### config.mk
export PLATFORM = ihp-sg13g2
export DESIGN_NAME = if_fetch_stage
export DESIGN_NICKNAME = d
export VERILOG_FILES = /design/src/rtl/if_fetch_stage.sv
export SDC_FILE = /design/constraint.sdc
export NUM_CORES = 1
export LEC_CHECK = 0
export ABC_CLOCK_PERIOD_IN_PS = 2570
export BUFFER_PORTS_ARGS = -buffer_cell sg13g2_buf_2
export CAP_MARGIN = 10
export CELL_PAD_IN_SITES_DETAIL_PLACEMENT = 1
export CELL_PAD_IN_SITES_GLOBAL_PLACEMENT = 1
export CORE_MARGIN = 25
export CORE_UTILIZATION = 44
export CTS_CLUSTER_DIAMETER = 50
export DETAILED_ROUTE_END_ITERATION = 8
export GPL_ROUTABILITY_DRIVEN = 0
export PLACE_DENSITY_LB_ADDON = 0.1
export SYNTH_ARGS = -nofsm -noshare
export SYNTH_HDL_FRONTEND = slang
export SYNTH_SLANG_ARGS = --single-unit
### constraint.sdc
create_clock -name clk -period 2.57 [get_ports clk]
set_input_delay 0.514 -clock clk [delete_from_list [all_inputs] [get_ports clk]]
set_output_delay 0.514 -clock clk [all_outputs]
set_load 0.01 [all_outputs]
### src/rtl/if_fetch_stage.sv
// Instruction-fetch stage: owns the PC, fetches from instruction memory over a
// req/ready handshake and feeds PC+4, the instruction and the flush request to
// the IF/ID register. Covers hazard stalls, ID redirects, memory wait states
// and squashing of wrong-path fetches still outstanding at redirect time.
module if_fetch_stage #(
  parameter logic [31:0] RESET_PC = 32'h0000_0000,
  parameter logic [31:0] NOP_INST = 32'h0000_0000
) (
  input  logic        clk,
  input  logic        rst_n,
  input  logic        PCWrite,
  input  logic        branch_taken,
  input  logic [31:0] branch_target,
  input  logic        jump,
  input  logic [31:0] jump_target,
  output logic        imem_req,
  output logic [31:0] imem_addr,
  input  logic        imem_ready,
  input  logic [31:0] imem_rdata,
  output logic [31:0] PCp4_IF,
  output logic [31:0] inst_IF,
  output logic        fetch_valid,
  output logic        flush_IF
);

  typedef enum logic [1:0] {
    FETCH   = 2'd0,
    HOLD    = 2'd1,
    DISCARD = 2'd2
  } state_t;

  state_t      state_q, state_d;
  logic [31:0] pc_q, pc_d;
  logic [31:0] redirect_pc_q, redirect_pc_d;
  logic [31:0] inst_buf_q, inst_buf_d;

  logic        redirect;
  logic [31:0] target;
  logic [31:0] pc_plus4;

  // Redirect decode: jump wins over branch, targets are forced word-aligned.
  always_comb begin
    redirect = jump | branch_taken;
    target   = jump ? {jump_target[31:2], 2'b00} : {branch_target[31:2], 2'b00};
    pc_plus4 = pc_q + 32'd4;
  end

  // Next-state and output logic; reset forces the handshake and outputs idle.
  always_comb begin
    state_d       = state_q;
    pc_d          = pc_q;
    redirect_pc_d = redirect_pc_q;
    inst_buf_d    = inst_buf_q;
    imem_req      = 1'b0;
    inst_IF       = NOP_INST;
    fetch_valid   = 1'b0;

    unique case (state_q)
      FETCH: begin
        imem_req = 1'b1;
        if (redirect) begin
          // The fetch in flight is on the wrong path: drop it now or later.
          if (imem_ready) begin
            pc_d = target;
          end else begin
            redirect_pc_d = target;
            state_d       = DISCARD;
          end
        end else if (imem_ready) begin
          inst_IF     = imem_rdata;
          fetch_valid = 1'b1;
          if (PCWrite) begin
            pc_d = pc_plus4;
          end else begin
            // Stalled: keep the word so it can be re-presented without refetch.
            inst_buf_d = imem_rdata;
            state_d    = HOLD;
          end
        end
      end
      HOLD: begin
        inst_IF     = inst_buf_q;
        fetch_valid = 1'b1;
        if (redirect) begin
          pc_d    = target;
          state_d = FETCH;
        end else if (PCWrite) begin
          pc_d    = pc_plus4;
          state_d = FETCH;
        end
      end
      DISCARD: begin
        // Keep the abandoned request alive until memory completes it.
        imem_req = 1'b1;
        if (redirect) begin
          redirect_pc_d = target;
        end
        if (imem_ready) begin
          pc_d    = redirect ? target : redirect_pc_q;
          state_d = FETCH;
        end
      end
      default: begin
        state_d = FETCH;
      end
    endcase

    if (!rst_n) begin
      imem_req    = 1'b0;
      inst_IF     = NOP_INST;
      fetch_valid = 1'b0;
    end
  end

  // Output wiring: address and PC+4 always track the PC register.
  always_comb begin
    imem_addr = pc_q;
    PCp4_IF   = pc_plus4;
    flush_IF  = redirect & rst_n;
  end

  // State and PC registers with asynchronous active-low reset.
  always_ff @(posedge clk or negedge rst_n) begin
    if (!rst_n) begin
      state_q       <= FETCH;
      pc_q          <= RESET_PC;
      redirect_pc_q <= 32'h0000_0000;
      inst_buf_q    <= 32'h0000_0000;
    end else begin
      state_q       <= state_d;
      pc_q          <= pc_d;
      redirect_pc_q <= redirect_pc_d;
      inst_buf_q    <= inst_buf_d;
    end
  end

endmodule

==> impl_table.tex, run 1 <==
\begin{tabular}{lr}
\hline
Metric & Value \\
\hline
\multicolumn{2}{l}{\textbf{Yosys}} \\
Number of nets produced by synthesis & 759 \\
Most used flip-flop cell after synthesis & dfrbpq\_1 \\
Leading post-synthesis cells by cell area & dfrbpq\_1 45\%, mux2\_1 11\%, nor2b\_1 5.0\% \\
Register area share after synthesis & 0.447 \\
Summed instance area of the synthesized netlist & roughly 11000 µm² \\
Mean instance size in the synthesized netlist & 16.3 µm² \\
Number of different library cells in the post-synthesis netlist & 31 \\
Post-synth top area cell & dfrbpq\_1 \\
Proportion of netlist area held by the largest area contributor & 0.447 \\
Gate count after technology mapping & about 660 \\
\#FFs+latches synth & between 90 and 100 \\
Number of warnings reported in the yosys synthesis log & 1 \\
\multicolumn{2}{l}{\textbf{Die}} \\
Count of pins on the block boundary & between 200 and 250 \\
Tap cells & 0 \\
Num rows & 40 \\
Total die area & approximately 43000 µm² \\
Width of the chip & $\sim$210 µm \\
Total core area & 23500 µm² \\
Die height & 206 µm \\
Starting density of the core & 0.456 \\
\multicolumn{2}{l}{\textbf{Worst setup path}} \\
CP required & between 2 and 2.5 ns \\
CP bufs+invs & 2 \\
Critical R2R Capture & imem\_addr[26] \\
Most common cell type on the critical path & nand4\_1 \\
Critical-path maximum fanout & 6 \\
Critical Path Sink Type & output port \\
Dominant delay contributor by cell family on the critical path & simple AND/OR/NAND/NOR gates \\
Length in cells of the worst reg-to-reg path & 6 \\
Type of the setup path with the least slack & flop to output port \\
Worst path max stage delay & 0.28 ns \\
Critical path arrival & between 1.5 and 2 ns \\
Origin of the critical flop-to-flop path & imem\_addr[12] \\
Slowest cell on the critical path & nor4\_2 \\
Critical path launch point type & flop \\
Cells along the critical path & nand4\_1 > nor4\_2 > buf\_1 > nand4\_1 > xnor2\_1 > buf\_2 \\
Internal reg-to-reg setup slack & roughly 0.84 ns \\
\multicolumn{2}{l}{\textbf{STA}} \\
Final period demand of the worst path & approximately 2.4 ns \\
Final Hold Vio Count & 0 \\
Number of max-slew violations in the final report & 0 \\
Achievable Freq & 0.418 GHz \\
Finish-stage setup viols & 0 \\
Max-Slew Margin vs Limit & 0.801 \\
Number of max-fanout violations in the final report & 1 \\
Fraction of the cycle the final worst path needs & 0.930 \\
Worst Max-Slew Pin Slew & around 0.50 ns \\
Setup repair after global routing missed its margin & no \\
Fin Clk Skew & just under 0.003 ns \\
Post-Route Setup TNS & 0 ns \\
\multicolumn{2}{l}{\textbf{Route}} \\
Wire length after detailed routing & approximately 30000 µm \\
Via total after detailed routing & approximately 5700 \\
Routed wirelength normalized by instance count & around 33 µm \\
Drt initial violations & 247 \\
DR DRC count & 0 \\
First drt pass iteration count & 4 \\
Final antenna-violating net count & 0 \\
Routed vias/inst & $\sim$6.2 \\
\multicolumn{2}{l}{\textbf{Hold path}} \\
Count of cells along the worst hold path & 1 \\
Worst hold-check path type & flop to flop \\
Worst Hold Path EP & redirect\_pc\_q[0] \\
Startpoint of the most critical hold path & redirect\_pc\_q[0] \\
\multicolumn{2}{l}{\textbf{Clock network}} \\
Num Clock Sinks & slightly below 100 \\
Clk Tree Root Cell & buf\_8 \\
CTS tree & done \\
Total CTS buffers & 17 \\
Cells resized by post-CTS repair & 0 \\
Clock latency on the worst-skew pair & roughly 0.29 ns \\
Maximum buffer depth of the clock tree & 2 \\
Number of setup buffers added after CTS & 0 \\
Count of H-tree levels built during CTS & 4 \\
Hold-fix buffers, CTS & 0 \\
Clock input transition at the sequential cells of the worst setup and hold paths & about 0.030 ns \\
\multicolumn{2}{l}{\textbf{Global route}} \\
Global-route total usage across every layer & 0.0918 \\
Pin count of the biggest net entering global routing & 17 \\
First-pass GRT wire length & approximately 44000 µm \\
Number of global-route vias before repair & around 6100 \\
Total global routing overflow & 0 \\
Antenna violations before repair & 0 \\
\multicolumn{2}{l}{\textbf{Placement}} \\
Port Buffers & between 150 and 200 \\
Instance area after placement & around 13000 µm² \\
Total half-perimeter wirelength after legalization and detailed placement & approximately 25000 µm \\
\multicolumn{2}{l}{\textbf{Run status}} \\
Status & complete, but fails checks \\
Violated checks & fanout limit \\
\multicolumn{2}{l}{\textbf{Layout}} \\
Layout overhead on the synthesized area & 25.4\% \\
Antenna Cells & 0 \\
Final std cell area, no fill & $\sim$13000 µm² \\
Fraction of layout cells with a size suffix above 1 & 0.245 \\
Number of filler instances in the final layout & $\sim$1600 \\
Layout Nets & between 900 and 1000 \\
\multicolumn{2}{l}{\textbf{Pwr}} \\
Standby leakage power & 627 nW \\
Power per cell area & 350 nW/µm² \\
Worst voltage drop across the vdd grid & approximately 7.3 mV \\
\multicolumn{2}{l}{\textbf{Flow run}} \\
Max-capacitance violation count & 0 \\
\hline
\end{tabular}
==> flip-flops by register name, indices dropped and copies added (netlist names) <==
| signal | flops |
|---|---|
| inst_buf_q | 32 |
| state_q | 2 |
| imem_addr | 32 |
| redirect_pc_q | 32 |
==> layout make-up <==
| class | instances | area, µm² | area share |
|---|---|---|---|
| Inverter | 22 | 120 | 0.00890 |
| Multi-Input combinational cell | 470 | 5230 | 0.389 |
| Clock buffer | 17 | 749 | 0.0557 |
| Timing Repair Buffer | 288 | 2480 | 0.184 |
| Sequential cell | 98 | 4800 | 0.357 |
| Clock inverter | 14 | 76.2 | 0.00566 |
==> through the flow <==
| stage | total power [mW] | setup WS, ns | hold slack, ns | instances | utilization |
|---|---|---|---|---|---|
| 2_1_floorplan | 2.96 | 0.670 | 0.257 | 657 | - |
| 3_5_place_dp | 3.31 | 0.322 | 0.268 | 878 | 0.537 |
| 4_1_cts | 4.75 | 0.153 | 0.278 | 909 | 0.572 |
| 5_1_grt | 4.89 | 0.0364 | 0.292 | 909 | 0.572 |
| 3_3_place_gp | 3.28 | 0.374 | 0.270 | 878 | 0.537 |
| 6_report | 4.71 | 0.180 | 0.276 | 909 | 0.572 |
==> routing by layer <==
metal / share of wire / GRT usage / vias to the layer above / routed length (µm)
Metal5: 0.0011 / 0 / - / 33
Metal4: 0.025 / 0 / 2 / 735
Metal3: 0.46 / 0.149 / 98 / 13600
Metal2: 0.52 / 0.226 / 2662 / 15500
Metal1: - / - / 2904 / -
==> report_power, final <==
group	switching, mW	internal [mW]
Clock	0.473	0.947
Combinational	0.363	0.370
Sequential	0.158	2.40
Total	0.995	3.72
==> synthesized netlist by cell type, types with 12 or more instances <==
library cell,count
buf_1,50
nor2_1,45
mux2_1,64
o21ai_1,32
nor2b_1,59
xnor2_1,22
dfrbpq_1,98
a221oi_1,17
and3_1,12
nand4_1,14
inv_1,22
a21oi_1,49
nand2_1,27
nand3_1,22
a22oi_1,49
==> worst max-delay path by stage <==
stage | end | startpoint | slack (ns) | cells past startpoint
after CTS | PCp4_IF[26] | imem_addr[12] | 0.15 | 6
after global routing | PCp4_IF[26] | imem_addr[11] | 0.04 | 6
after global placement | inst_IF[25] | jump | 0.37 | 9
after floorplan | inst_IF[23] | jump | 0.67 | 8
final | PCp4_IF[26] | imem_addr[12] | 0.18 | 6
after detailed placement | inst_IF[17] | jump | 0.32 | 9
==> placed cells by master, fill, tap and decap left out, types with 7 or more instances in the layout <==
cell / synthesis / routed
inv_1: 22 / 36
a22oi_1: 49 / 49
o21ai_1: 32 / 32
nor2_1: 45 / 45
mux2_1: 64 / 64
nand2b_1: 9 / 9
and3_1: 12 / 12
nand4_1: 14 / 14
a21oi_1: 49 / 49
nand3_1: 22 / 22
and2_1: 8 / 8
nand2_1: 27 / 27
xor2_1: 7 / 7
dfrbpq_1: 98 / 98
buf_16: 0 / 16
nor2b_1: 59 / 59
xnor2_1: 22 / 22
buf_1: 50 / 85
buf_2: 7 / 201
nor3_1: 7 / 7
a221oi_1: 17 / 17
==> cell families after synthesis <==
group	count (synthesis)	share of synthesized area
and+or+nand+nor	226	0.194
xor gates and xnor gates	29	0.0392
buffers and inverters	89	0.0653
DFF	98	0.447
AOI/OAI and AO/OA	151	0.146
muxes	64	0.108
No activity file was read; power rests on OpenSTA's default activity.
==> run 2, diff against run 1 <==
--- a/config.mk
+++ b/config.mk
@@ -5,15 +5,15 @@
 export SDC_FILE = /design/constraint.sdc
 export NUM_CORES = 1
 export LEC_CHECK = 0
-export ABC_CLOCK_PERIOD_IN_PS = 2570
-export BUFFER_PORTS_ARGS = -buffer_cell sg13g2_buf_2
+export ABC_CLOCK_PERIOD_IN_PS = 2800
 export CAP_MARGIN = 10
 export CELL_PAD_IN_SITES_DETAIL_PLACEMENT = 1
 export CELL_PAD_IN_SITES_GLOBAL_PLACEMENT = 1
 export CORE_MARGIN = 25
-export CORE_UTILIZATION = 44
+export CORE_UTILIZATION = 53
 export CTS_CLUSTER_DIAMETER = 50
 export DETAILED_ROUTE_END_ITERATION = 8
+export DONT_BUFFER_PORTS = 1
 export GPL_ROUTABILITY_DRIVEN = 0
 export PLACE_DENSITY_LB_ADDON = 0.1
 export SYNTH_ARGS = -nofsm -noshare
==> constraint.sdc (replaced) <==
create_clock -name clk -period 2.8 [get_ports clk]
set_input_delay 0.56 -clock clk [delete_from_list [all_inputs] [get_ports clk]]
set_output_delay 0.56 -clock clk [all_outputs]
set_load 0.01 [all_outputs]
==> impl_table.tex, run 2 (synthesized netlist as in run 1, its figures left out) <==
\begin{tabular}{lr}
\hline
Metric & Value \\
\hline
\multicolumn{2}{l}{\textbf{STA}} \\
Post-Route Setup TNS & 0 ns (unchanged) \\
Number of max-slew violations in the final report & 0 (unchanged) \\
Finish-stage setup viols & 0 (unchanged) \\
Achievable Freq & 0.408 GHz \\
Worst Max-Slew Pin Slew & 0.575 ns (was 0.498 ns) \\
Max-Slew Margin vs Limit & 0.771 (was 0.801) \\
Setup repair after global routing missed its margin & no (unchanged) \\
Fraction of the cycle the final worst path needs & 0.875 \\
Number of max-fanout violations in the final report & 1 (unchanged) \\
Final Hold Vio Count & 0 (unchanged) \\
Final period demand of the worst path & about 2.5 ns \\
Fin Clk Skew & 0.0123 ns (was 0.00293 ns) \\
\multicolumn{2}{l}{\textbf{Worst setup path}} \\
Worst setup path startpoint & imem\_addr[3] (was imem\_addr[12]) \\
Critical path launch point type & flop (unchanged) \\
Origin of the critical flop-to-flop path & imem\_addr[3] (was imem\_addr[12]) \\
Critical R2R Capture & imem\_addr[18] (was imem\_addr[26]) \\
Internal reg-to-reg setup slack & 1.03 ns (was 0.84 ns) \\
CP bufs+invs & 2 (unchanged) \\
Length in cells of the worst reg-to-reg path & 6 (unchanged) \\
CP required & 2.24 ns (was 2.06 ns) \\
Critical Path Sink Type & output port (unchanged) \\
Worst path max stage delay & 0.40 ns (was 0.28 ns) \\
End point of the critical path & PCp4\_IF[20] (was PCp4\_IF[26]) \\
Cells along the critical path & nand4\_1 > buf\_1 > nor4\_2 > nand4\_1 > xor2\_1 > inv\_1 (was nand4\_1 > nor4\_2 > buf\_1 > nand4\_1 > xnor2\_1 > buf\_2) \\
Slowest cell on the critical path & nor4\_2 (unchanged) \\
Critical path arrival & 1.89 ns (was 1.88 ns) \\
CP Depth & 6 (unchanged) \\
Type of the setup path with the least slack & flop to output port (unchanged) \\
Dominant delay contributor by cell family on the critical path & simple AND/OR/NAND/NOR gates (unchanged) \\
Critical-path maximum fanout & 7 (was 6) \\
Most common cell type on the critical path & nand4\_1 (unchanged) \\
\multicolumn{2}{l}{\textbf{Route}} \\
Drt initial violations & 343 (was 247) \\
Routed Metal3 length & 12100 µm (was 13600 µm) \\
Routed vias/inst & 7.35 (was 6.23) \\
Final antenna-violating net count & 0 (unchanged) \\
First drt pass iteration count & 4 (unchanged) \\
Length of routed Metal4 wiring & 725 µm (was 735 µm) \\
Routed Metal2 length & 14400 µm (was 15500 µm) \\
Via total after detailed routing & 4924 (was 5666) \\
DR DRC count & 0 (unchanged) \\
Routed wirelength normalized by instance count & 40.6 µm (was 32.8 µm) \\
Wire length after detailed routing & 27200 µm (was 29800 µm) \\
\multicolumn{2}{l}{\textbf{Clock network}} \\
Total CTS buffers & 17 (unchanged) \\
Number of setup buffers added after CTS & 0 (unchanged) \\
Count of H-tree levels built during CTS & 4 (unchanged) \\
Clock latency on the worst-skew pair & 0.30 ns (was 0.29 ns) \\
Num Clock Sinks & 98 (unchanged) \\
CTS tree & done (unchanged) \\
Maximum buffer depth of the clock tree & 2 (unchanged) \\
Hold-fix buffers, CTS & 0 (unchanged) \\
Clk Tree Root Cell & buf\_8 (unchanged) \\
Clock input transition at the sequential cells of the worst setup and hold paths & 0.03 ns (about the same) \\
Cells resized by post-CTS repair & 0 (unchanged) \\
\multicolumn{2}{l}{\textbf{Layout}} \\
Fraction of layout cells with a size suffix above 1 & 0.0343 (was 0.245) \\
Layout Nets & 760 (was 999) \\
Number of filler instances in the final layout & 1265 (was 1587) \\
Antenna Cells & 0 (unchanged) \\
Most used cells in the layout excluding fill and tap cells & 98 x dfrbpq\_1, 64 x mux2\_1, 59 x nor2b\_1 (was 201 x buf\_2, 98 x dfrbpq\_1, 85 x buf\_1) \\
Layout overhead on the synthesized area & 5.92\% (was 25.4\%) \\
Fin util & 0.574 (was 0.572) \\
Commonest non-fill, non-tap cell in the layout & dfrbpq\_1 (was buf\_2) \\
\multicolumn{2}{l}{\textbf{Global route}} \\
Total global routing overflow & 0 (unchanged) \\
First-pass GRT wire length & 39900 µm (was 44300 µm) \\
Global-route total usage across every layer & 0.0976 (was 0.0918) \\
Pin count of the biggest net entering global routing & 134 (was 17) \\
Antenna violations before repair & 0 (unchanged) \\
Number of global-route vias before repair & 5146 (was 6055) \\
\multicolumn{2}{l}{\textbf{Die}} \\
Num rows & 37 (was 40) \\
Starting density of the core & 0.542 (was 0.456) \\
Die height & 192 µm (was 206 µm) \\
Total core area & 19800 µm² (was 23500 µm²) \\
Width of the chip & 192 µm (was 206 µm) \\
Count of pins on the block boundary & 201 (unchanged) \\
Total die area & 37000 µm² (was 42500 µm²) \\
Tap cells & 0 (unchanged) \\
\multicolumn{2}{l}{\textbf{Placement}} \\
Total half-perimeter wirelength after legalization and detailed placement & 21100 µm (was 24600 µm) \\
Port Buffers & 0 (was 196) \\
\multicolumn{2}{l}{\textbf{Pwr}} \\
Standby leakage power & 530 nW (was 627 nW) \\
Power per cell area & 364 nW/µm² (was 350 nW/µm²) \\
Worst voltage drop across the vdd grid & 3.84 mV (was 7.27 mV) \\
Total Power & 4.13 mW (was 4.71 mW) \\
\multicolumn{2}{l}{\textbf{Hold path}} \\
Worst hold-check path type & flop to flop (unchanged) \\
Startpoint of the most critical hold path & redirect\_pc\_q[1] (was redirect\_pc\_q[0]) \\
\multicolumn{2}{l}{\textbf{Run status}} \\
Violated checks & fanout limit (unchanged) \\
Status & complete, but fails checks (unchanged) \\
\multicolumn{2}{l}{\textbf{Flow run}} \\
Max-capacitance violation count & 0 (unchanged) \\
\hline
\end{tabular}
[run 2: changes by cell type in the layout (fill, tap and decap cells not counted), sizes merged]
cell  previous run  this run
buf            305        66
[run 2: worst min path at each step]
stage                             to  slack, ns  depth (start not counted)
global route        redirect_pc_q[1]       0.29                          1
detailed placement  redirect_pc_q[1]       0.27                          1
CTS                 redirect_pc_q[1]       0.28                          1
global placement    redirect_pc_q[0]       0.27                          1
floorplan           redirect_pc_q[0]       0.26                          1
finish              redirect_pc_q[1]       0.28                          1
[run 2: per-stage QoR]
step / cells / hold WS [ns] / worst slack, ns / area [µm²]
floorplan: 657 / 0.257 / 0.808 / 10700
global placement: 639 / 0.268 / 0.453 / 10500
detailed placement: 639 / 0.268 / 0.387 / 10500
CTS: 670 / 0.279 / 0.305 / 11400
global route: 670 / 0.290 / 0.185 / 11400
finish: 670 / 0.279 / 0.350 / 11400
[run 2: worst register-to-register path: cells and delay by family (launching register included)]
kind,cells,stage delay (ns)
buf+inv,1,0.19
simple gates,5,1.14
flops,1,0.31
[run 2: layout make-up]
cell class / count / area (µm²) / share of cell area
multi-input cells: 470 / 5230 / 0.460
flip-flops and latches: 98 / 4800 / 0.422
repair buffers: 49 / 390 / 0.0343
clock inverters: 14 / 76.2 / 0.00670
clock buffers: 17 / 749 / 0.0659
inverters: 22 / 120 / 0.0105
[run 2: layer usage]
layer   GRT usage  up-vias  share of wire
Metal1          -     2412              -
Metal2      0.250     2407           0.53
Metal3      0.150      105           0.44
Metal4    0.00146        0          0.027
Metal5          0        -              0
[run 2: where the power goes]
part / switching [mW] / internal, mW
clock network: 0.442 / 0.870
logic: 0.229 / 0.220
registers: 0.171 / 2.20
total: 0.841 / 3.29
==> run 3, diff against run 2 <==
--- a/config.mk
+++ b/config.mk
@@ -6,14 +6,14 @@
 export NUM_CORES = 1
 export LEC_CHECK = 0
 export ABC_CLOCK_PERIOD_IN_PS = 2800
+export BUFFER_PORTS_ARGS = -buffer_cell sg13g2_buf_2
 export CAP_MARGIN = 10
 export CELL_PAD_IN_SITES_DETAIL_PLACEMENT = 1
 export CELL_PAD_IN_SITES_GLOBAL_PLACEMENT = 1
 export CORE_MARGIN = 25
-export CORE_UTILIZATION = 53
+export CORE_UTILIZATION = 44
 export CTS_CLUSTER_DIAMETER = 50
 export DETAILED_ROUTE_END_ITERATION = 8
-export DONT_BUFFER_PORTS = 1
 export GPL_ROUTABILITY_DRIVEN = 0
 export PLACE_DENSITY_LB_ADDON = 0.1
 export SYNTH_ARGS = -nofsm -noshare
==> impl_table.tex, run 3 (synthesized netlist as in run 1, its figures left out) <==
\begin{tabular}{lr}
\hline
Metric & Value \\
\hline
\multicolumn{2}{l}{\textbf{Run status}} \\
Violated checks & fanout limit (unchanged) \\
Status & complete, but fails checks (unchanged) \\
\multicolumn{2}{l}{\textbf{Die}} \\
Starting density of the core & 0.456 (was 0.542) \\
Tap cells & 0 (unchanged) \\
Total die area & 42500 µm² (was 37000 µm²) \\
Width of the chip & 206 µm (was 192 µm) \\
Count of pins on the block boundary & 201 (unchanged) \\
Die height & 206 µm (was 192 µm) \\
Total core area & 23500 µm² (was 19800 µm²) \\
Num rows & 40 (was 37) \\
\multicolumn{2}{l}{\textbf{Clock network}} \\
Cells resized by post-CTS repair & 0 (unchanged) \\
Clock latency on the worst-skew pair & 0.30 ns (about the same) \\
Number of setup buffers added after CTS & 0 (unchanged) \\
Clk Tree Root Cell & buf\_8 (unchanged) \\
Clock input transition at the sequential cells of the worst setup and hold paths & 0.03 ns (about the same) \\
Num Clock Sinks & 98 (unchanged) \\
Count of H-tree levels built during CTS & 4 (unchanged) \\
CTS tree & done (unchanged) \\
Maximum buffer depth of the clock tree & 2 (unchanged) \\
Hold-fix buffers, CTS & 0 (unchanged) \\
Total CTS buffers & 17 (unchanged) \\
\multicolumn{2}{l}{\textbf{STA}} \\
Post-Route Setup TNS & 0 ns (unchanged) \\
Number of max-slew violations in the final report & 0 (unchanged) \\
Setup repair after global routing missed its margin & no (unchanged) \\
Achievable Freq & 0.391 GHz (was 0.408 GHz) \\
Finish-stage setup viols & 0 (unchanged) \\
Final Hold Vio Count & 0 (unchanged) \\
Setup WS post-layout & 0.239 ns (was 0.350 ns) \\
Final period demand of the worst path & 2.56 ns (was 2.45 ns) \\
Max-Slew Margin vs Limit & 0.789 (was 0.771) \\
Fraction of the cycle the final worst path needs & 0.915 (was 0.875) \\
Fin Clk Skew & 0.00996 ns (was 0.0123 ns) \\
Number of max-fanout violations in the final report & 1 (unchanged) \\
Worst Max-Slew Pin Slew & 0.529 ns (was 0.575 ns) \\
\multicolumn{2}{l}{\textbf{Global route}} \\
First-pass GRT wire length & 45200 µm (was 39900 µm) \\
Total global routing overflow & 0 (unchanged) \\
Pin count of the biggest net entering global routing & 17 (was 134) \\
Antenna violations before repair & 0 (unchanged) \\
Number of global-route vias before repair & 6053 (was 5146) \\
Global-route total usage across every layer & 0.0939 (was 0.0976) \\
\multicolumn{2}{l}{\textbf{Placement}} \\
Total half-perimeter wirelength after legalization and detailed placement & 25000 µm (was 21100 µm) \\
Worst slack at placement & 0.358 ns (was 0.387 ns) \\
Instance area after placement & 12600 µm² (was 10500 µm²) \\
Port Buffers & 196 (was 0) \\
\multicolumn{2}{l}{\textbf{Route}} \\
Final antenna-violating net count & 0 (unchanged) \\
Routed wirelength normalized by instance count & 33.6 µm (was 40.6 µm) \\
Routed vias/inst & 6.26 (was 7.35) \\
First drt pass iteration count & 4 (unchanged) \\
Via total after detailed routing & 5656 (was 4924) \\
DR DRC count & 0 (unchanged) \\
Drt initial violations & 305 (was 343) \\
Wire length after detailed routing & 30400 µm (was 27200 µm) \\
\multicolumn{2}{l}{\textbf{Worst setup path}} \\
Most common cell type on the critical path & nand4\_1 (unchanged) \\
Critical R2R Capture & imem\_addr[18] (unchanged) \\
Slowest cell on the critical path & nor4\_2 (unchanged) \\
Critical path arrival & 2.00 ns (was 1.89 ns) \\
Worst path max stage delay & 0.51 ns (was 0.40 ns) \\
CP required & 2.24 ns (about the same) \\
Critical Path Sink Type & output port (unchanged) \\
Length in cells of the worst reg-to-reg path & 5 (was 6) \\
Critical-path maximum fanout & 7 (unchanged) \\
Origin of the critical flop-to-flop path & imem\_addr[6] (was imem\_addr[3]) \\
Internal reg-to-reg setup slack & 0.99 ns (was 1.03 ns) \\
Type of the setup path with the least slack & flop to output port (unchanged) \\
Dominant delay contributor by cell family on the critical path & simple AND/OR/NAND/NOR gates (unchanged) \\
Critical path launch point type & flop (unchanged) \\
CP bufs+invs & 2 (unchanged) \\
Cells along the critical path & nand4\_1 > nor4\_2 > nand4\_1 > xor2\_1 > inv\_1 > buf\_2 (was nand4\_1 > buf\_1 > nor4\_2 > nand4\_1 > xor2\_1 > inv\_1) \\
\multicolumn{2}{l}{\textbf{Pwr}} \\
Power per cell area & 324 nW/µm² (was 364 nW/µm²) \\
Switching part of the total power & 0.214 (was 0.204) \\
Pint & 3.41 mW (was 3.29 mW) \\
Part of the total power dissipated in sequential elements & 0.541 (was 0.574) \\
Total Power & 4.34 mW (was 4.13 mW) \\
Switching component of the power & 0.927 mW (was 0.841 mW) \\
Standby leakage power & 629 nW (was 530 nW) \\
Worst voltage drop across the vdd grid & 3.66 mV (was 3.84 mV) \\
Clock group share of total power & 0.303 (was 0.318) \\
Comb pwr share & 0.156 (was 0.109) \\
\multicolumn{2}{l}{\textbf{Hold path}} \\
Worst Hold Path EP & redirect\_pc\_q[1] (unchanged) \\
Worst hold-check path type & flop to flop (unchanged) \\
Count of cells along the worst hold path & 1 (unchanged) \\
Startpoint of the most critical hold path & redirect\_pc\_q[1] (unchanged) \\
\multicolumn{2}{l}{\textbf{Layout}} \\
Most used cells in the layout excluding fill and tap cells & 197 x buf\_2, 98 x dfrbpq\_1, 86 x buf\_1 (was 98 x dfrbpq\_1, 64 x mux2\_1, 59 x nor2b\_1) \\
Fraction of layout cells with a size suffix above 1 & 0.240 (was 0.0343) \\
Number of filler instances in the final layout & 1597 (was 1265) \\
Antenna Cells & 0 (unchanged) \\
Final std cell area, no fill & 13400 µm² (was 11400 µm²) \\
Commonest non-fill, non-tap cell in the layout & buf\_2 (was dfrbpq\_1) \\
Layout Nets & 994 (was 760) \\
Layout overhead on the synthesized area & 24.8\% (was 5.92\%) \\
\multicolumn{2}{l}{\textbf{Flow run}} \\
Max-capacitance violation count & 0 (unchanged) \\
\hline
\end{tabular}
==> run 3: changes by cell type in the layout (fill, tap and decap cells not counted), sizes merged <==
cell / change
buf: +234
==> run 3: worst register-to-register path, delay by kind of cell, from the launching register on <==
| family | cells | stage delay (ns) |
|---|---|---|
| and+or+nand+nor | 5 | 1.43 |
| DFF | 1 | 0.26 |
==> run 3: through the flow <==
step	cells	utilization	hold WS [ns]
after floorplan	657	-	0.257
after global placement	873	0.534	0.268
after detailed placement	873	0.534	0.269
after CTS	904	0.569	0.280
after global routing	904	0.569	0.291
final	904	0.569	0.275
==> run 3: layer usage <==
| metal | wire [µm] | share of wire | track usage | vias to the layer above |
|---|---|---|---|---|
| Metal1 | - | - | - | 2890 |
| Metal2 | 16400 | 0.54 | 0.238 | 2674 |
| Metal5 | 5 | 0.00016 | 0 | - |
| Metal3 | 13500 | 0.44 | 0.147 | 90 |
| Metal4 | 486 | 0.016 | 0.000624 | 2 |
==> run 3: power groups by stage <==
stage	Clock (mW)	Sequential, mW	Combinational [mW]
after floorplan	0	2.31	0.407
final	1.31	2.35	0.677
after global placement	0	2.35	0.657
after global routing	1.39	2.37	0.745
after CTS	1.33	2.35	0.686
after detailed placement	0	2.36	0.682
==> run 3: worst max-delay path by stage <==
stage | start | endpoint | slack [ns] | cells after the start
2_1_floorplan | jump | inst_IF[23] | 0.81 | 8
3_3_place_gp | branch_taken | inst_IF[19] | 0.44 | 9
3_5_place_dp | branch_taken | inst_IF[19] | 0.36 | 9
4_1_cts | imem_addr[6] | PCp4_IF[20] | 0.21 | 6
5_1_grt | imem_addr[6] | PCp4_IF[20] | 0.02 | 6
6_report | imem_addr[6] | PCp4_IF[20] | 0.24 | 6
==> run 3: final cells by class <==
class	instances	area (µm²)	area share
Sequential cell	98	4800	0.359
Timing Repair Buffer	283	2410	0.180
Clock inverter	14	76.2	0.00569
Clock buffer	17	749	0.0560
Multi-Input combinational cell	470	5230	0.391
Inverter	22	120	0.00894
